### src/rtl/onn_pkg.sv
// Shared types for the oscillator neuron bank: run-control FSM states and the
// shortest-direction phase step rule used by every neuron.
package onn_pkg;

  typedef enum logic [2:0] {
    StIdle,
    StLoad,
    StRun,
    StConverged,
    StTimeout
  } onn_state_e;

  typedef enum logic [1:0] {
    StepHold,
    StepUp,
    StepDown
  } step_e;

  // d is (capture - phase) mod 2^pw; a tie at half a period steps up.
  function automatic step_e phase_step(input logic seen, input int unsigned d,
                                       input int unsigned pw);
    if (!seen || d == 0) return StepHold;
    if (d <= (32'd1 << (pw - 1))) return StepUp;
    return StepDown;
  endfunction

endpackage

### src/rtl/neuron_bank_param_if.sv
// Control and data bundle between a neuron bank and whatever drives it.
interface neuron_bank_param_if #(
    parameter int unsigned N  = 15,
    parameter int unsigned PW = 4,
    parameter int unsigned CW = 7
);
    logic            start;
    logic            tick;
    logic [N-1:0]    nin;
    logic [N*PW-1:0] phase_in;
    logic [N-1:0]    nout;
    logic [N*PW-1:0] phi_out;
    logic [N-1:0]    state_changed;
    logic            busy;
    logic            converged;
    logic            timeout;
    logic [CW-1:0]   period_cnt;

    modport master (
        output start, tick, nin, phase_in,
        input  nout, phi_out, state_changed, busy, converged, timeout, period_cnt
    );

    modport slave (
        input  start, tick, nin, phase_in,
        output nout, phi_out, state_changed, busy, converged, timeout, period_cnt
    );
endinterface

### src/rtl/onn_phase_neuron.sv
// One phase oscillator: holds its phase, captures the first input edge per
// period and nudges its phase one step toward it at each period boundary.
module onn_phase_neuron
    import onn_pkg::*;
#(
    parameter int unsigned PW = 4
) (
    input  logic          clk_i,
    input  logic          rst_ni,
    input  logic          load_i,
    input  logic          run_i,
    input  logic          tick_i,
    input  logic          boundary_i,
    input  logic          run_nxt_i,
    input  logic [PW-1:0] gcnt_i,
    input  logic [PW-1:0] gcnt_nxt_i,
    input  logic          nin_i,
    input  logic [PW-1:0] phase_in_i,
    output logic [PW-1:0] phi_o,
    output logic          nout_o,
    output logic          state_changed_o,
    output logic          moved_o
);

    logic [PW-1:0] phi_q, phi_d, phi_step, cap_q, cap_eff, d, diff_nxt;
    logic          nin_q, seen_q, seen_eff, rise, nout_q, sc_q;
    step_e         step;

    always_comb begin
        rise     = run_i & tick_i & nin_i & ~nin_q;
        seen_eff = seen_q | rise;
        // An edge on the boundary cycle still counts for the ending period.
        cap_eff  = (rise & ~seen_q) ? gcnt_i : cap_q;
        d        = cap_eff - phi_q;
        step     = phase_step(seen_eff, 32'(d), PW);
        unique case (step)
            StepUp:   phi_step = phi_q + 1'b1;
            StepDown: phi_step = phi_q - 1'b1;
            default:  phi_step = phi_q;
        endcase
        moved_o = boundary_i & (step != StepHold);
        if (load_i) begin
            phi_d = phase_in_i;
        end else if (boundary_i) begin
            phi_d = phi_step;
        end else begin
            phi_d = phi_q;
        end
        // High for the first half of each period, measured from the neuron's phase.
        diff_nxt = gcnt_nxt_i - phi_d;
    end

    always_ff @(posedge clk_i or negedge rst_ni) begin
        if (!rst_ni) begin
            phi_q  <= '0;
            cap_q  <= '0;
            seen_q <= 1'b0;
            nin_q  <= 1'b0;
            nout_q <= 1'b0;
            sc_q   <= 1'b0;
        end else begin
            phi_q  <= phi_d;
            nout_q <= run_nxt_i & ~diff_nxt[PW-1];
            if (tick_i) nin_q <= nin_i;
            if (load_i) begin
                cap_q  <= '0;
                seen_q <= 1'b0;
                sc_q   <= 1'b0;
            end else if (boundary_i) begin
                cap_q  <= '0;
                seen_q <= 1'b0;
                sc_q   <= moved_o;
            end else if (rise & ~seen_q) begin
                cap_q  <= gcnt_i;
                seen_q <= 1'b1;
            end
        end
    end

    assign phi_o           = phi_q;
    assign nout_o          = nout_q;
    assign state_changed_o = sc_q;

endmodule

### src/rtl/neuron_bank_param.sv
// Grid of coupled phase oscillators sharing one phase counter; runs until the
// phases stop moving for a number of periods or a period limit is hit.
module neuron_bank_param
    import onn_pkg::*;
#(
    parameter int unsigned ROWS           = 3,
    parameter int unsigned COLS           = 5,
    parameter int unsigned PW             = 4,
    parameter int unsigned STABLE_PERIODS = 3,
    parameter int unsigned MAX_PERIODS    = 64
) (
    input  logic                sclk,
    input  logic                rst_n,
    neuron_bank_param_if.slave  bus
);

    localparam int unsigned N  = ROWS * COLS;
    localparam int unsigned CW = $clog2(MAX_PERIODS + 1);
    localparam int unsigned SW = $clog2(STABLE_PERIODS + 1);

    onn_state_e      state_q;
    logic [PW-1:0]   gcnt_q, gcnt_nxt;
    logic [CW-1:0]   period_cnt_q, period_nxt;
    logic [SW-1:0]   stable_q, stable_nxt;
    logic            busy_q, converged_q, timeout_q;
    logic            load, in_run, boundary, conv_hit, tout_hit, run_nxt, any_moved;
    logic [N-1:0]    moved, nout_w, sc_w;
    logic [N*PW-1:0] phi_w;

    always_comb begin
        load       = bus.start & (state_q != StLoad);
        in_run     = (state_q == StRun);
        boundary   = in_run & bus.tick & (gcnt_q == '1);
        any_moved  = |moved;
        period_nxt = period_cnt_q + 1'b1;
        stable_nxt = any_moved ? '0 : stable_q + 1'b1;
        conv_hit   = boundary & (stable_nxt == SW'(STABLE_PERIODS));
        tout_hit   = boundary & ~conv_hit & (period_nxt == CW'(MAX_PERIODS));
        if (load) begin
            gcnt_nxt = '0;
        end else if (in_run & bus.tick) begin
            gcnt_nxt = gcnt_q + 1'b1;
        end else begin
            gcnt_nxt = gcnt_q;
        end
        run_nxt = ~load & ((state_q == StLoad) | (in_run & ~conv_hit & ~tout_hit));
    end

    always_ff @(posedge sclk or negedge rst_n) begin
        if (!rst_n) begin
            state_q      <= StIdle;
            gcnt_q       <= '0;
            period_cnt_q <= '0;
            stable_q     <= '0;
            busy_q       <= 1'b0;
            converged_q  <= 1'b0;
            timeout_q    <= 1'b0;
        end else if (load) begin
            state_q      <= StLoad;
            gcnt_q       <= '0;
            period_cnt_q <= '0;
            stable_q     <= '0;
            busy_q       <= 1'b1;
            converged_q  <= 1'b0;
            timeout_q    <= 1'b0;
        end else begin
            case (state_q)
                StLoad: begin
                    state_q <= StRun;
                    busy_q  <= 1'b1;
                end
                StRun: begin
                    gcnt_q <= gcnt_nxt;
                    if (boundary) begin
                        period_cnt_q <= period_nxt;
                        stable_q     <= stable_nxt;
                        if (conv_hit) begin
                            state_q     <= StConverged;
                            busy_q      <= 1'b0;
                            converged_q <= 1'b1;
                        end else if (tout_hit) begin
                            state_q   <= StTimeout;
                            busy_q    <= 1'b0;
                            timeout_q <= 1'b1;
                        end
                    end
                end
                default: ;
            endcase
        end
    end

    for (genvar i = 0; i < N; i++) begin : g_neuron
        onn_phase_neuron #(
            .PW(PW)
        ) u_neuron (
            .clk_i           (sclk),
            .rst_ni          (rst_n),
            .load_i          (load),
            .run_i           (in_run),
            .tick_i          (bus.tick),
            .boundary_i      (boundary),
            .run_nxt_i       (run_nxt),
            .gcnt_i          (gcnt_q),
            .gcnt_nxt_i      (gcnt_nxt),
            .nin_i           (bus.nin[i]),
            .phase_in_i      (bus.phase_in[PW*i +: PW]),
            .phi_o           (phi_w[PW*i +: PW]),
            .nout_o          (nout_w[i]),
            .state_changed_o (sc_w[i]),
            .moved_o         (moved[i])
        );
    end

    assign bus.nout          = nout_w;
    assign bus.phi_out       = phi_w;
    assign bus.state_changed = sc_w;
    assign bus.busy          = busy_q;
    assign bus.converged     = converged_q;
    assign bus.timeout       = timeout_q;
    assign bus.period_cnt    = period_cnt_q;

endmodule
### src/flat_wrapper.sv
// flat-port wrapper written by rule: the top's interface ports become plain ports
module neuron_bank_param_flat import onn_pkg::*;
#(
    parameter int unsigned ROWS           = 3,
    parameter int unsigned COLS           = 5,
    parameter int unsigned PW             = 4,
    parameter int unsigned STABLE_PERIODS = 3,
    parameter int unsigned MAX_PERIODS    = 64
)
  (sclk, rst_n, bus_start, bus_tick, bus_nin, bus_phase_in, bus_nout, bus_phi_out, bus_state_changed, bus_busy, bus_converged, bus_timeout, bus_period_cnt);
  neuron_bank_param_if #(.PW(PW)) bus_i ();
  input  logic sclk;
  input  logic rst_n;
  input wire logic [$bits(bus_i.start)-1:0] bus_start;
  input wire logic [$bits(bus_i.tick)-1:0] bus_tick;
  input wire logic [$bits(bus_i.nin)-1:0] bus_nin;
  input wire logic [$bits(bus_i.phase_in)-1:0] bus_phase_in;
  output wire logic [$bits(bus_i.nout)-1:0] bus_nout;
  output wire logic [$bits(bus_i.phi_out)-1:0] bus_phi_out;
  output wire logic [$bits(bus_i.state_changed)-1:0] bus_state_changed;
  output wire logic [$bits(bus_i.busy)-1:0] bus_busy;
  output wire logic [$bits(bus_i.converged)-1:0] bus_converged;
  output wire logic [$bits(bus_i.timeout)-1:0] bus_timeout;
  output wire logic [$bits(bus_i.period_cnt)-1:0] bus_period_cnt;
  assign bus_i.start = bus_start;
  assign bus_i.tick = bus_tick;
  assign bus_i.nin = bus_nin;
  assign bus_i.phase_in = bus_phase_in;
  assign bus_nout = bus_i.nout;
  assign bus_phi_out = bus_i.phi_out;
  assign bus_state_changed = bus_i.state_changed;
  assign bus_busy = bus_i.busy;
  assign bus_converged = bus_i.converged;
  assign bus_timeout = bus_i.timeout;
  assign bus_period_cnt = bus_i.period_cnt;
  neuron_bank_param #(.ROWS(ROWS), .COLS(COLS), .PW(PW), .STABLE_PERIODS(STABLE_PERIODS), .MAX_PERIODS(MAX_PERIODS)) u_core (.sclk(sclk), .rst_n(rst_n), .bus(bus_i));
endmodule
### config.mk
export PLATFORM = ihp-sg13g2
export DESIGN_NAME = neuron_bank_param_flat
export DESIGN_NICKNAME = d
export VERILOG_FILES = /design/src/rtl/onn_pkg.sv /design/src/rtl/neuron_bank_param_if.sv /design/src/rtl/onn_phase_neuron.sv /design/src/rtl/neuron_bank_param.sv /design/src/flat_wrapper.sv
export SDC_FILE = /design/constraint.sdc
export NUM_CORES = 1
export LEC_CHECK = 0
export ABC_AREA = 1
export BUFFER_PORTS_ARGS = -buffer_cell sg13g2_buf_2
export CAP_MARGIN = 5
export CORE_ASPECT_RATIO = 1.25
export CORE_UTILIZATION = 45
export DETAILED_ROUTE_END_ITERATION = 8
export PLACE_DENSITY = 0.72
export REMOVE_ABC_BUFFERS = 1
export SYNTH_ARGS = -nofsm -noshare
export SYNTH_HDL_FRONTEND = slang
export SYNTH_SLANG_ARGS = --single-unit
### constraint.sdc
create_clock -name sclk -period 3.9 [get_ports sclk]
set_input_delay 0.78 -clock sclk [delete_from_list [all_inputs] [get_ports sclk]]
set_output_delay 0.78 -clock sclk [all_outputs]
set_load 0.01 [all_outputs]
; After elaboration in Yosys (flattened, before gate mapping)
; Index checks and enable logic that the tools add are counted.
[word_totals]
reg_bits = 199
latch_bits = 0
ramBits = 0
mem_bits_ro = 0
in_bits = 79
output_inout_bits = 100
elab_cells = 747
n_memories = 0
[classes]
n_addsub = 63
n_mul = 0
div_mod_pow = 0
order_cmp = 15
eq_ne = 39
n_shift = 0
mux = 300
n_bitwise = 148
reduce_logical = 85
[op_table]
columns = cell, n
row1 = 2-to-1 mux 4 bit, 79
row2 = 2-to-1 mux 1 bit, 133
row3 = 2-to-1 mux 2 bit, 64
row4 = case mux 4 bit (2 select lines), 15
row5 = subtractor 4 bit, 30
row6 = bitwise AND 1 bit, 84
row7 = adder 4 x 1 -> 4 bit (second input constant), 16
row8 = less-or-equal comparator 4 bit (second input constant), 15
row9 = zero test 4 bit, 15
row10 = subtractor 4 x 1 -> 4 bit (second input constant), 15
row11 = NOT 1 bit, 48
row12 = nonzero test 3 bit, 16
row13 = nonzero test 2 bit, 19
row14 = == test 2 bit (second input constant), 16
row15 = == test 2 x 1 -> 1 bit (second input constant), 15
row16 = 2-to-1 mux 7 bit, 3
row17 = OR 1 bit, 16
row18 = zero test 1 bit, 15
row19 = logical OR 1 bit, 15
row20 = OR reduction 15 bit, 1
row21 = 2-to-1 mux 3 bit, 4
row22 = adder 7 x 1 -> 7 bit (second input constant), 1
row23 = == test 7 bit (second input constant), 1
row24 = case mux 3 bit (2 select lines), 1
row25 = other kinds (12), 13

; Depth between registers and ports, before layout
; Gate-level depths: netlist (run 1).
[logic_depth]
ltp_word = 27
ltp_mapped = 31
depth_no_buf = 27

; By module
; Synthesis (run 1) repeated with hierarchy kept, for this count alone.
[hier_totals]
hier_cells = 2117
hier_area_um2 = 26424.9
[by_module_without_submodules]
columns = module, instances, cells_each, area_per_inst_um2, seq_area_each_um2
row1 = onn_phase_neuron at u_core.g_neuron[0].u_neuron ..., 13, 132, 1638.4, 587.9
row2 = neuron_bank_param, 1, 134, 1890.6, 930.8
row3 = onn_phase_neuron at u_core.g_neuron[9].u_neuron, 1, 135, 1651.1, 587.9
row4 = onn_phase_neuron at u_core.g_neuron[8].u_neuron, 1, 132, 1583.9, 587.9

; Worst setup path after synthesis (run 1)
; OpenSTA, ideal clock, no wires.
[synth_timing]
path_kind = input -> register
from = in bus_tick
to = reg u_core.g_neuron[13].u_neuron.nout_q
setup_ns = 0.120
t_arrival_ns = 2.727
required_time_ns = 3.780
setup_slack_ns = 1.053
cell_stages = 27
n_path_buf = 7
path_cell_list = buf_16 -> buf_16 -> buf_16 -> nand2_2 -> nor2_2 -> nand3_1 -> buf_4 -> o21ai_1 -> inv_2 -> nand2_2 -> nand4_1 -> nand3b_1 -> nand2_2 -> buf_8 -> nand2_2 -> nor2_1 -> nand3_1 -> nor2_2 -> nand3_1 -> nor2_2 -> nor2_2 -> nand2_2 -> nand2_2 -> buf_8 -> buf_16 -> nand2_2 -> nor2_2
[synth_via]
elab_chain_cells = 25
word_cells_on_any_way = 294
cone_classes = add/sub (16) / order compare (15) / eq/ne (3) / mux (111) / bitwise (88) / reduce/logical (61)
[synth_rtl]
columns = item, line_no
row1 = "start, declared", flat_wrapper.sv:15  ; input wire logic [$bits(bus_i.tick)-1:0] bus_tick;
row2 = bitwise AND 1 bit (*), "onn_phase_neuron.sv:30, neuron_bank_param.sv:33, neuron_bank_param.sv:41"
row3 = bitwise AND 1 bit (2 in a row), onn_phase_neuron.sv:30  ; rise = run_i & tick_i & nin_i & ~nin_q;
row4 = bitwise AND 1 bit, onn_phase_neuron.sv:33  ; cap_eff = (rise & ~seen_q) ? gcnt_i : cap_q;
row5 = 2-to-1 mux 4 bit, --
row6 = subtractor 4 bit, onn_phase_neuron.sv:34  ; d = cap_eff - phi_q;
row7 = less-or-equal comparator 4 bit, onn_pkg.sv:23  ; if (d <= (32'd1 << (pw - 1))) return StepUp;
row8 = 2-to-1 mux 1 bit (2 in a row), onn_pkg.sv:23
row9 = 2-to-1 mux 2 bit, onn_pkg.sv:24  ; return StepDown;
row10 = [6 not listed], --
row11 = bitwise AND 1 bit, neuron_bank_param.sv:37  ; conv_hit = boundary & (stable_nxt == SW'(STABLE_PERIODS));
row12 = NOT 1 bit, "neuron_bank_param.sv:38, neuron_bank_param.sv:46"
row13 = bitwise AND 1 bit (2 in a row), neuron_bank_param.sv:38  ; tout_hit = boundary & ~conv_hit & (period_nxt == CW'(MAX_PERIODS));
row14 = NOT 1 bit, neuron_bank_param.sv:46  ; run_nxt = ~load & ((state_q == StLoad) | (in_run & ~conv_hit & ~tout_hit));
row15 = bitwise AND 1 bit, neuron_bank_param.sv:46
row16 = OR 1 bit, neuron_bank_param.sv:46
row17 = bitwise AND 1 bit, neuron_bank_param.sv:46
row18 = bitwise AND 1 bit (*), onn_phase_neuron.sv:63  ; nout_q <= run_nxt_i & ~diff_nxt[PW-1];
row19 = "end signal, assigned", onn_phase_neuron.sv:63
row20 = "end, declared", onn_phase_neuron.sv:26  ; logic nin_q, seen_q, seen_eff, rise, nout_q, sc_q;
; Mark *: on every way between the ends. The rest lies on a longest branch, timed or not. The select of a mux whose other input is x is not followed.
; A chain may end at the register's enable or synchronous reset.

; Final worst setup path (run 1)
[layout_timing]
from = in bus_tick
to = reg u_core.g_neuron[9].u_neuron.nout_q
[layout_via]
elab_chain_cells = 25
word_cells_on_any_way = 294
cone_classes = add/sub (16) / order compare (15) / eq/ne (3) / mux (111) / bitwise (88) / reduce/logical (61)
[layout_rtl]
columns = item, line_no
row1 = bitwise AND 1 bit (*), "onn_phase_neuron.sv:30, neuron_bank_param.sv:33, neuron_bank_param.sv:41"
row2 = bitwise AND 1 bit (2 in a row), onn_phase_neuron.sv:30
row3 = bitwise AND 1 bit, onn_phase_neuron.sv:33
row4 = 2-to-1 mux 4 bit, --
row5 = subtractor 4 bit, onn_phase_neuron.sv:34
row6 = less-or-equal comparator 4 bit, onn_pkg.sv:23
row7 = 2-to-1 mux 1 bit (2 in a row), onn_pkg.sv:23
row8 = 2-to-1 mux 2 bit, onn_pkg.sv:24
row9 = [6 not listed], --
row10 = bitwise AND 1 bit, neuron_bank_param.sv:37
row11 = NOT 1 bit, "neuron_bank_param.sv:38, neuron_bank_param.sv:46"
row12 = bitwise AND 1 bit (2 in a row), neuron_bank_param.sv:38
row13 = NOT 1 bit, neuron_bank_param.sv:46
row14 = bitwise AND 1 bit, neuron_bank_param.sv:46
row15 = OR 1 bit, neuron_bank_param.sv:46
row16 = bitwise AND 1 bit, neuron_bank_param.sv:46
row17 = bitwise AND 1 bit (*), onn_phase_neuron.sv:63
row18 = "end signal, assigned", onn_phase_neuron.sv:63
row19 = "end, declared", onn_phase_neuron.sv:26
; Marks and branches as above.

==> summary.txt, run 1 <==
GRT
  • Global route overflow: 0
  • Metal4 GRT Util: 0.4839%
  • Initial antenna violation count: 0
  • Layer with the highest usage: Metal2
  • Metal3 Resource Use GR: 14.96%
  • Largest net degree at the start of global routing: 17
  • First-pass GRT wire length: 84,250 µm
  • Vias in the first global route: 12,200
  • Metal2 GRT Util: 25.87%
  • Tot GR Track Use: 10.08%

STA
  • Worst slew pin tran: 0.4596 ns
  • Final Cycle Share: 87.24%
  • Hold Vio Cnt, Final: 0
  • Fmax: 293.9 MHz
  • Hold slack: 0.2899 ns
  • Skew final: 0.02205 ns
  • Final min period: 3.402 ns
  • Max_slew headroom: 81.67%
  • Max-fanout violation count: 1
  • Setup WS post-layout: 0.4976 ns
  • Setup violators final: 0
  • RSZ-0062 raised after global routing: false
  • Count of pins over their slew limit: 0
  • Total negative slack: 0 ns

Min path
  • Hold_sp: u_core.g_neuron[4].u_neuron.nin_q
  • Min-delay worst type: reg -> reg

Floorplan
  • Core Rows: 68
  • Die X: 243.4 µm
  • Initial Util: 45.72%
  • Tap Cells: 0
  • Die Y-Extent: 295.5 µm
  • Die ar.: 71,920 µm²
  • Core Region: 53,420 µm²
  • IO Pins: 179

Yosys
  • Post-Synthesis Cells: 1,914
  • Largest area contributor in the netlist: dfrbpq_1
  • Mux cell area share after synthesis: 0%
  • Count leader, synth: nand2_1
  • Compound-cell area share of the yosys netlist: 8.267%
  • Largest family of logic cells by synthesized area: simple AND/OR/NAND/NOR gates
  • Simple-gate share of the synthesized area: 37.13%
  • Unique masters post-synth: 33
  • YS warnings: 1
  • Synth area leaders: dfrbpq_1 (40%), nand2_1 (13%), nor2_1 (6.7%)
  • Syn Area/Cell: 12.76 µm²
  • Top cells by count, synth: nand2_1 (445), nor2_1 (227), dfrbpq_1 (199)
  • Cell area after synthesis: 24,430 µm²
  • Register bit total from synthesis: 199
  • Sequential share of the synthesized area: 39.91%
  • Post-synthesis xor/xnor area fraction: 4.576%
  • Synth Flop Type: dfrbpq_1
  • Post-synth top area share: 39.91%

Finish
  • NumNets Final: 2,202
  • Util after Layout: 50.64%
  • Layout cell share with drive strength beyond 1: 15.46%
  • Syn-to-layout area delta: 10.75%
  • Non-Filler Instances: 2,128
  • Final instance area: 27,050 µm²
  • Antenna cells: 0

Clock network
  • Setup Fix Bufs, Post-CTS: 0
  • Clk buf depth: 3
  • H-tree levels: 5
  • CTS tree: built
  • Number of CTS-inserted buffers: 49
  • Post-CTS resize count: 0
  • Clock sinks: 199
  • CTS root buffer: buf_8
  • Clk slew on worst S/H paths: 0.03 ns
  • Clock latency at the later pin of the worst-skew pair: 0.39 ns
  • Hold Buf Count CTS: 0

Status
  • Failing checks: max-fanout violations
  • Status: complete, but fails checks

Power and ir drop
  • Worst vdd ir: 9.751 mV
  • Power per cell area: 299.0 nW/µm²
  • Total Power: 8.089 mW
  • Leakage power: 1767 nW

Setup path
  • CP max stage delay: 0.24 ns
  • CP Max Fanout: 8
  • Worst EP arrival: 3.66 ns
  • Worst path slowest cell: buf_1
  • Reg-to-reg startpoint: u_core.state_q[1]
  • Critical Path Start: bus_tick
  • Worst path required time: 4.16 ns
  • CP Capture Type: flip-flop
  • Critical Path Start Type: primary input
  • CP Class: in -> reg
  • Cell Chain, Critical Path: buf_2, buf_1, nand2_2, nor2_2, nand3_1, o21ai_1, nand2_1, nand3_1, nand2_1, xnor2_1, or2_1, nand2_2, inv_1, nor2b_1, nand3_1, nor2_2, nand3_1, nor2_2, nor2_2, nand2_2, nand2_2, buf_8, nand2_1, nor2_1

Run
  • Max_cap viols: 0

Placed design
  • Detailed Place HPWL: 44,470 µm
  • Area post-placement: 25,510 µm²
  • Placed cell count: 2,072
  • RePlAce Congestion: 0.5151
  • Dpl ws: 0.1075 ns
  • Input/output buffers: 178

Detailed routing
  • Routed length per placed instance: 26.12 µm
  • Total iterations of the first detailed-routing run: 5
  • Vias per cell: 5.993
  • Initial DRC count: 827
  • Routed WL: 55,590 µm
  • Post-route ant nets: 0
  • Number of remaining DRC errors: 0
  • Via count: 12,750
-- final cells by class --
class	count	area, µm²
inverters	177	988.8
multi-input cells	1393	12210
clock buffers	49	1504
clock inverters	7	38.10
repair buffers	303	2566
fillers	3241	26370
flip-flops and latches	199	9749
-- per-layer routing --
metal | vias to the layer above | routed length, µm
Metal5 | - | 37
Metal4 | 2 | 3070
Metal3 | 424 | 23010
Metal2 | 5740 | 29480
Metal1 | 6588 | -
-- worst max-delay path: cells and delay by family --
| family | cells | cell delay [ns] |
|---|---|---|
| AOI/OAI and AO/OA | 1 | 0.17 |
| and+or+nand+nor | 18 | 1.97 |
| xor gates and xnor gates | 1 | 0.13 |
| buffers and inverters | 4 | 0.61 |
-- report_power, final --
| group | internal (mW) | switching [mW] | total (mW) |
|---|---|---|---|
| Combinational | 0.999 | 1.65 | 2.65 |
| Clock | 1.22 | 0.634 | 1.86 |
| Sequential | 3.29 | 0.289 | 3.58 |
-- cells by family (layout without fill, tap and decap cells) --
kind of cell           count (synthesis)  after routing
AO/OA/AOI/OAI                        213            213
flip-flops                           199            199
buffers and inverters                322            536
XOR/XNOR                              77             77
AND/OR/NAND/NOR                     1103           1103
-- registers in the layout, summed over array words and instances (netlist names) --
register                                  flops
u_core.g_neuron.u_neuron.cap_q               60
u_core.g_neuron.u_neuron.nin_q               15
u_core.bus.busy                               1
u_core.bus.period_cnt                         7
u_core.bus.converged                          1
u_core.bus.timeout                            1
u_core.state_q                                3
u_core.g_neuron.u_neuron.phi_o               60
u_core.g_neuron.u_neuron.nout_o              15
u_core.gcnt_q                                 4
u_core.g_neuron.u_neuron.seen_q              15
u_core.g_neuron.u_neuron.state_changed_o     15
u_core.stable_q                               2
-- placed cells by master (no fill, tap or decap), drive strengths merged, types with 3 or more instances in the layout --
cell	count
nand2	486
buf	352
nor2	257
dfrbpq	199
inv	184
nand3	169
a21oi	133
o21ai	70
xnor2	68
nand2b	53
nor2b	48
nand4	28
nor3	25
nand3b	18
and2	13
xor2	9
a21o	8
or2	3
-- path summary, 6_finish.rpt --
check | to | slack [ns] | depth (start not counted)
hold / removal | u_core.g_neuron[4].u_neuron.nin_q | 0.29 | 2
setup reg to reg | u_core.g_neuron[9].u_neuron.nout_o | 0.69 | 23
min in group asynchronous | u_core.g_neuron[10].u_neuron.cap_q[2] | 0.65 | 1
hold reg to reg | u_core.g_neuron[4].u_neuron.nin_q | 0.29 | 2
setup / recovery | u_core.g_neuron[9].u_neuron.nout_o | 0.50 | 24
max in group asynchronous | u_core.g_neuron[4].u_neuron.phi_o[0] | 2.23 | 5
(Power assumes the default switching activity.)
==> run 2: changes to the inputs <==
--- a/config.mk
+++ b/config.mk
@@ -10,6 +10,7 @@
 export CAP_MARGIN = 5
 export CORE_ASPECT_RATIO = 1.25
 export CORE_UTILIZATION = 45
+export CTS_BUF_LIST = sg13g2_buf_16
 export DETAILED_ROUTE_END_ITERATION = 8
 export PLACE_DENSITY = 0.72
 export REMOVE_ABC_BUFFERS = 1
==> summary.txt, run 2 (synthesis results as in run 1) <==
Power and ir drop
  • Power per cell area: 317.4 nW/µm² (+6.2%)
  • Power Internal: 6.119 mW (+11%)
  • NetSw: 2.695 mW (+4.7%)
  • Leakage power: 1749 nW (-1.0%)
  • Comb pwr share: 30.2% (-2.6 points)
  • Clk pwr share: 29.1% (+6.1 points)
  • Switch share: 30.57% (-1.3 points)
  • Seq pwr share: 40.6% (-3.6 points)
  • Total Power: 8.815 mW (+9.0%)
  • Worst vdd ir: 11.35 mV (+16%)

Setup path
  • Worst EP arrival: 3.71 ns (+0.05 ns)
  • CP Class: in -> reg
  • Critical Path Start Type: primary input
  • Reg-to-reg startpoint: u_core.state_q[1]
  • Worst R2R Setup Slack: 0.64 ns (-0.05 ns)
  • Worst r2r path cells: 23 (unchanged)
  • CP Capture Type: flip-flop
  • Critical Path Start: bus_tick
  • CP Max Fanout: 8 (unchanged)
  • Worst path required time: 4.08 ns (-0.08 ns)
  • Crit path to: u_core.g_neuron[13].u_neuron.nout_o
  • Worst R2R End: u_core.g_neuron[13].u_neuron.nout_o

Floorplan
  • Core Rows: 68 (unchanged)
  • Tap Cells: 0 (unchanged)
  • Die ar.: 71,920 µm² (unchanged)
  • Initial Util: 45.72% (unchanged)
  • IO Pins: 179 (unchanged)
  • Die X: 243.4 µm (unchanged)
  • Core Region: 53,420 µm² (unchanged)
  • Die Y-Extent: 295.5 µm (unchanged)

Clock network
  • Setup Fix Bufs, Post-CTS: 0 (unchanged)
  • Hold Buf Count CTS: 0 (unchanged)
  • H-tree levels: 5 (unchanged)
  • Clock sinks: 199 (unchanged)
  • CTS root buffer: buf_16
  • Clk buf depth: 3 (unchanged)
  • Clock latency at the later pin of the worst-skew pair: 0.30 ns (-0.09 ns)
  • Clk slew on worst S/H paths: 0.02 ns (about the same)
  • Number of CTS-inserted buffers: 49 (unchanged)
  • Post-CTS resize count: 0 (unchanged)
  • CTS tree: built

STA
  • Fmax: 283.4 MHz (-3.6%)
  • Skew final: 0.01135 ns (-0.01070 ns)
  • Count of pins over their slew limit: 0 (unchanged)
  • Final Cycle Share: 90.47% (+3.2 points)
  • Max_slew headroom: 80.47% (-1.2 points)
  • Setup WS post-layout: 0.3717 ns (-0.1259 ns)
  • Worst slew pin tran: 0.4897 ns (+0.03005 ns)
  • Hold slack: 0.2899 ns (-0.00001700 ns)
  • Setup violators final: 0 (unchanged)
  • Hold Vio Cnt, Final: 0 (unchanged)
  • Total negative slack: 0 ns (unchanged)
  • Max-fanout violation count: 1 (unchanged)
  • Final min period: 3.528 ns (+0.1259 ns)
  • RSZ-0062 raised after global routing: false

Detailed routing
  • Post-route ant nets: 0 (unchanged)
  • Routed length per placed instance: 26.42 µm (+1.1%)
  • Via count: 12,760 (+0.063%)
  • WL Metal3: 23,220 µm (+0.91%)
  • Metal4 wire len: 2953 µm (-3.8%)
  • Routed WL: 56,220 µm (+1.1%)
  • Vias per cell: 5.997 (about the same)
  • Initial DRC count: 882 (+6.7%)
  • Metal2 wire length: 30,010 µm (+1.8%)
  • Number of remaining DRC errors: 0 (unchanged)
  • Total iterations of the first detailed-routing run: 5 (unchanged)

Status
  • Status: complete, but fails checks
  • Failing checks: max-fanout violations

GRT
  • Global route overflow: 0 (unchanged)
  • Largest net degree at the start of global routing: 17 (unchanged)
  • Vias in the first global route: 12,250 (+0.42%)
  • Tot GR Track Use: 10.20% (+0.11 points)
  • First-pass GRT wire length: 85,150 µm (+1.1%)
  • Initial antenna violation count: 0 (unchanged)

Placed design
  • Area post-placement: 25,510 µm² (unchanged)
  • RePlAce Congestion: 0.5151 (unchanged)
  • Dpl ws: 0.1075 ns (unchanged)
  • Input/output buffers: 178 (unchanged)
  • Detailed Place HPWL: 44,470 µm (unchanged)
  • Placed cell count: 2,072 (unchanged)

Run
  • Max_cap viols: 0 (unchanged)

Finish
  • Antenna cells: 0 (unchanged)
  • Fillers: 3,166 (-2.3%)
  • Final instance area: 27,770 µm² (+2.7%)
  • Util after Layout: 51.98% (+1.3 points)
  • Most common cell after layout, fill and taps aside: nand2_1
  • Most frequent cells in the layout: nand2_1 (445), nor2_1 (227), dfrbpq_1 (199)
  • NumNets Final: 2,202 (unchanged)
  • Non-Filler Instances: 2,128 (unchanged)
  • Syn-to-layout area delta: 13.69%
  • Layout cell share with drive strength beyond 1: 15.46% (unchanged)

Min path
  • Min-delay worst type: reg -> reg
[run 2: area by class of cell]
cell class / count / area (µm²) / area share [%]
inverter: 177 / 988.8 / 3.561
clock inverter: 7 / 38.10 / 0.1372
clock buffer: 49 / 2223 / 8.003
sequential: 199 / 9749 / 35.10
multi-input combinational: 1393 / 12210 / 43.96
timing repair buffer: 303 / 2566 / 9.238
[run 2: worst min path at each step]
| stage | start | to | slack, ns | cells past startpoint |
|---|---|---|---|---|
| after floorplan | u_core.g_neuron[12].u_neuron.nin_q | u_core.g_neuron[12].u_neuron.nin_q | 0.27 | 2 |
| after global placement | u_core.g_neuron[5].u_neuron.state_changed_o | u_core.g_neuron[5].u_neuron.state_changed_o | 0.28 | 2 |
| after detailed placement | u_core.g_neuron[4].u_neuron.nin_q | u_core.g_neuron[4].u_neuron.nin_q | 0.29 | 2 |
| after CTS | u_core.g_neuron[12].u_neuron.state_changed_o | u_core.g_neuron[12].u_neuron.state_changed_o | 0.29 | 2 |
| after global routing | u_core.g_neuron[4].u_neuron.state_changed_o | u_core.g_neuron[4].u_neuron.state_changed_o | 0.30 | 2 |
| final | u_core.g_neuron[12].u_neuron.state_changed_o | u_core.g_neuron[12].u_neuron.state_changed_o | 0.29 | 2 |
[run 2: power by group through the flow]
stage                     sequential [mW]  combinational [mW]  clock [mW]
after global placement               3.60                2.57           0
after global routing                 3.63                2.99        2.67
after detailed placement             3.60                2.64           0
final                                3.58                2.66        2.57
after floorplan                      3.57                1.71           0
after CTS                            3.58                2.67        2.58
[run 2: layer usage]
metal / up-vias / share of wire [%] / GRT usage [%]
Metal2: 5746 / 53 / 26.18
Metal4: 5 / 5.3 / 0.5430
Metal5: - / 0.068 / 0
Metal1: 6596 / - / -
Metal3: 415 / 41 / 15.07
[run 2: critical path, stage by stage]
cell and delay (ns):
buf_2 0.12, buf_1 0.24, nand2_2 0.11, nor2_2 0.10
nand3_1 0.24, o21ai_1 0.17, nand2_1 0.12, nand3_1 0.09
nand2_1 0.07, xnor2_1 0.14, or2_1 0.14, nand2_2 0.07
inv_1 0.09, nor2b_1 0.07, nand3_1 0.17, nor2_2 0.11
nand3_1 0.20, nor2_2 0.13, nor2_2 0.07, nand2_2 0.05
nand2_2 0.19, buf_8 0.16, nand2_2 0.05, nor2_2 0.03
==> run 3: changes to the inputs <==
--- a/config.mk
+++ b/config.mk
@@ -12,8 +12,9 @@
 export CORE_UTILIZATION = 45
 export CTS_BUF_LIST = sg13g2_buf_16
 export DETAILED_ROUTE_END_ITERATION = 8
-export PLACE_DENSITY = 0.72
+export PLACE_DENSITY = 0.71
 export REMOVE_ABC_BUFFERS = 1
 export SYNTH_ARGS = -nofsm -noshare
 export SYNTH_HDL_FRONTEND = slang
+export SYNTH_HIERARCHICAL = 1
 export SYNTH_SLANG_ARGS = --single-unit
==> summary.txt, run 3 <==
STA
  • Hold Vio Cnt, Final: 0 (unchanged)
  • Setup violators final: 0 (unchanged)
  • Max-fanout violation count: 1 (unchanged)
  • Setup WS post-layout: 0.4274 ns (+0.05564 ns)
  • Final Cycle Share: 89.04% (-1.4 points)
  • RSZ-0062 raised after global routing: false
  • Fmax: 288.0 MHz (+1.6%)
  • Worst slew pin tran: 0.6699 ns (+0.1803 ns)
  • Max_slew headroom: 73.28% (-7.2 points)
  • Skew final: 0.007115 ns (-0.004231 ns)
  • Total negative slack: 0 ns (unchanged)
  • Count of pins over their slew limit: 0 (unchanged)
  • Final min period: 3.473 ns (-0.05564 ns)

Floorplan
  • Tap Cells: 0 (unchanged)
  • Core Region: 58,100 µm² (+8.8%)
  • Die Y-Extent: 305.9 µm (+3.5%)
  • Core Rows: 71 (+4.4%)
  • Die X: 251.7 µm (+3.4%)
  • IO Pins: 179 (unchanged)
  • Die ar.: 77,020 µm² (+7.1%)
  • Initial Util: 45.48% (-0.24 points)

Setup path
  • Worst R2R Setup Slack: 0.48 ns (-0.16 ns)
  • CP Capture Type: flip-flop
  • CP Max Fanout: 7 (-1)
  • Critical Path Start Type: primary input
  • Worst r2r path cells: 25 (+8.7%)
  • Worst path required time: 4.08 ns (about the same)
  • Reg-to-reg startpoint: u_core/state_q[0]
  • Worst EP arrival: 3.65 ns (-0.06 ns)
  • Worst R2R End: u_core/g_neuron[5].u_neuron/nout_o
  • CP Class: in -> reg

Yosys
  • Synth Flop Type: dfrbpq_1
  • Count leader, synth: nand2_1
  • Cell area after synthesis: 26,420 µm² (+8.2%)
  • Largest area contributor in the netlist: dfrbpq_1
  • Register bit total from synthesis: 199 (unchanged)
  • YS warnings: 19 (+18)
  • Unique masters post-synth: 27 (-18%)
  • Post-Synthesis Cells: 2,117 (+11%)
  • Sequential share of the synthesized area: 36.89% (-3.0 points)
  • Syn Area/Cell: 12.48 µm² (-2.2%)
  • Post-synth top area share: 36.89% (-3.0 points)
  • Top cells by count, synth: nand2_1 (424), inv_1 (274), nand3_1 (260)
  • Synth area leaders: dfrbpq_1 (37%), nand2_1 (12%), nand2_2 (10%)

Detailed routing
  • Routed WL: 60,210 µm (+7.1%)
  • Initial DRC count: 929 (+5.3%)
  • Vias per cell: 5.978 (-0.32%)
  • Via count: 14,630 (+15%)
  • Number of remaining DRC errors: 0 (unchanged)
  • Post-route ant nets: 0 (unchanged)
  • Routed length per placed instance: 24.60 µm (-6.9%)
  • Total iterations of the first detailed-routing run: 5 (unchanged)

Clock network
  • Post-CTS resize count: 0 (unchanged)
  • Number of CTS-inserted buffers: 49 (unchanged)
  • CTS root buffer: buf_16
  • Setup Fix Bufs, Post-CTS: 0 (unchanged)
  • Clk slew on worst S/H paths: 0.02 ns (about the same)
  • CTS tree: built
  • Clk buf depth: 3 (unchanged)
  • Clock latency at the later pin of the worst-skew pair: 0.30 ns (about the same)
  • Clock sinks: 199 (unchanged)
  • H-tree levels: 5 (unchanged)
  • Hold Buf Count CTS: 0 (unchanged)

GRT
  • Initial antenna violation count: 0 (unchanged)
  • First-pass GRT wire length: 93,510 µm (+9.8%)
  • Tot GR Track Use: 10.20% (about the same)
  • Largest net degree at the start of global routing: 17 (unchanged)
  • Global route overflow: 0 (unchanged)
  • Vias in the first global route: 14,200 (+16%)

Finish
  • Final instance area: 31,020 µm² (+12%)
  • NumNets Final: 2,522 (+15%)
  • Most frequent cells in the layout: nand2_1 (424), inv_1 (281), nand3_1 (260)
  • Layout cell share with drive strength beyond 1: 25.65% (+10 points)
  • Antenna cells: 0 (unchanged)
  • Most common cell after layout, fill and taps aside: nand2_1
  • Syn-to-layout area delta: 17.40%

Power and ir drop
  • Leakage power: 1856 nW (+6.1%)
  • Worst vdd ir: 7.791 mV (-31%)
  • Power per cell area: 335.3 nW/µm² (+5.6%)

Placed design
  • Input/output buffers: 178 (unchanged)
  • Dpl ws: 0.06694 ns (-0.04060 ns)
  • Detailed Place HPWL: 48,160 µm (+8.3%)
  • RePlAce Congestion: 0.5067 (-1.6%)
  • Area post-placement: 28,760 µm² (+13%)

Run
  • Max_cap viols: 0 (unchanged)

Status
  • Status: complete, but fails checks
  • Failing checks: max-fanout violations

Min path
  • Hold_sp: u_core/g_neuron[0].u_neuron/nin_q
  • Hold EP: u_core/g_neuron[0].u_neuron/nin_q
  • WHS Path Cells: 2 (unchanged)
  • Min-delay worst type: reg -> reg
==> run 3: worst max path at each step <==
stage / startpoint / end / slack (ns) / depth (start not counted)
floorplan: bus_start / u_core/g_neuron[8].u_neuron/nout_o / 0.24 / 10
global placement: bus_tick / u_core/g_neuron[10].u_neuron/nout_o / 0.14 / 24
detailed placement: bus_tick / u_core/g_neuron[5].u_neuron/nout_o / 0.07 / 24
CTS: bus_tick / u_core/g_neuron[0].u_neuron/nout_o / 0.41 / 24
global route: bus_tick / u_core/g_neuron[5].u_neuron/nout_o / 0.09 / 25
finish: bus_tick / u_core/g_neuron[5].u_neuron/nout_o / 0.43 / 24
==> run 3: cell families after synthesis <==
| kind of cell | count (synthesis) | share of synthesized area (%) |
|---|---|---|
| buffers and inverters | 294 | 6.283 |
| and+or+nand+nor | 1379 | 46.53 |
| DFF | 199 | 36.89 |
| xor gates and xnor gates | 46 | 2.527 |
| AOI/OAI and AO/OA | 199 | 7.766 |
==> run 3: report_power, final <==
part / internal, mW / switching (mW)
combinational: 1.49 / 2.49
sequential: 3.45 / 0.383
clock: 1.83 / 0.763
total: 6.77 / 3.63
==> run 3: metrics by stage <==
stage	hold WS, ns	util (%)	power (mW)	std cells
2_1_floorplan	0.2718	-	6.673	2114
3_3_place_gp	0.2783	49.50	7.675	2392
3_5_place_dp	0.2826	49.50	7.804	2392
4_1_cts	0.2889	53.40	10.42	2448
5_1_grt	0.3019	53.40	11.03	2448
6_report	0.2878	53.40	10.40	2448
==> run 3: critical path, cell delays in order <==
cell and delay [ns]:
buf_2 0.14, buf_1 0.17, buf_2 0.17, nand2_2 0.08, nor2_2 0.10, nand2_2 0.13, nand2_2 0.07, nand3_1 0.12
a21oi_2 0.12, nand2_1 0.10, nand2_2 0.05, xnor2_1 0.10, a21oi_1 0.19, nor2_1 0.09, nand2_1 0.07, nor2_1 0.18
nand3_1 0.11, nor3_1 0.15, nor2b_1 0.07, nand2_2 0.06, nand2_1 0.26, buf_2 0.22, nand2_1 0.06, nor2b_1 0.04
==> run 3: layer usage <==
layer	track usage, %	wire length [µm]	up-vias
Metal1	-	-	7588
Metal5	0	0	-
Metal4	0.6352	2784	0
Metal3	15.28	25110	445
Metal2	25.89	32320	6601
==> run 3: cell type report <==
class,count,area (µm²)
sequential,199,9749
clock buffer,49,2223
fill,3435,27080
clock inverter,7,38.10
timing repair buffer,278,2375
multi-input combinational,1624,15020
inverter,291,1622
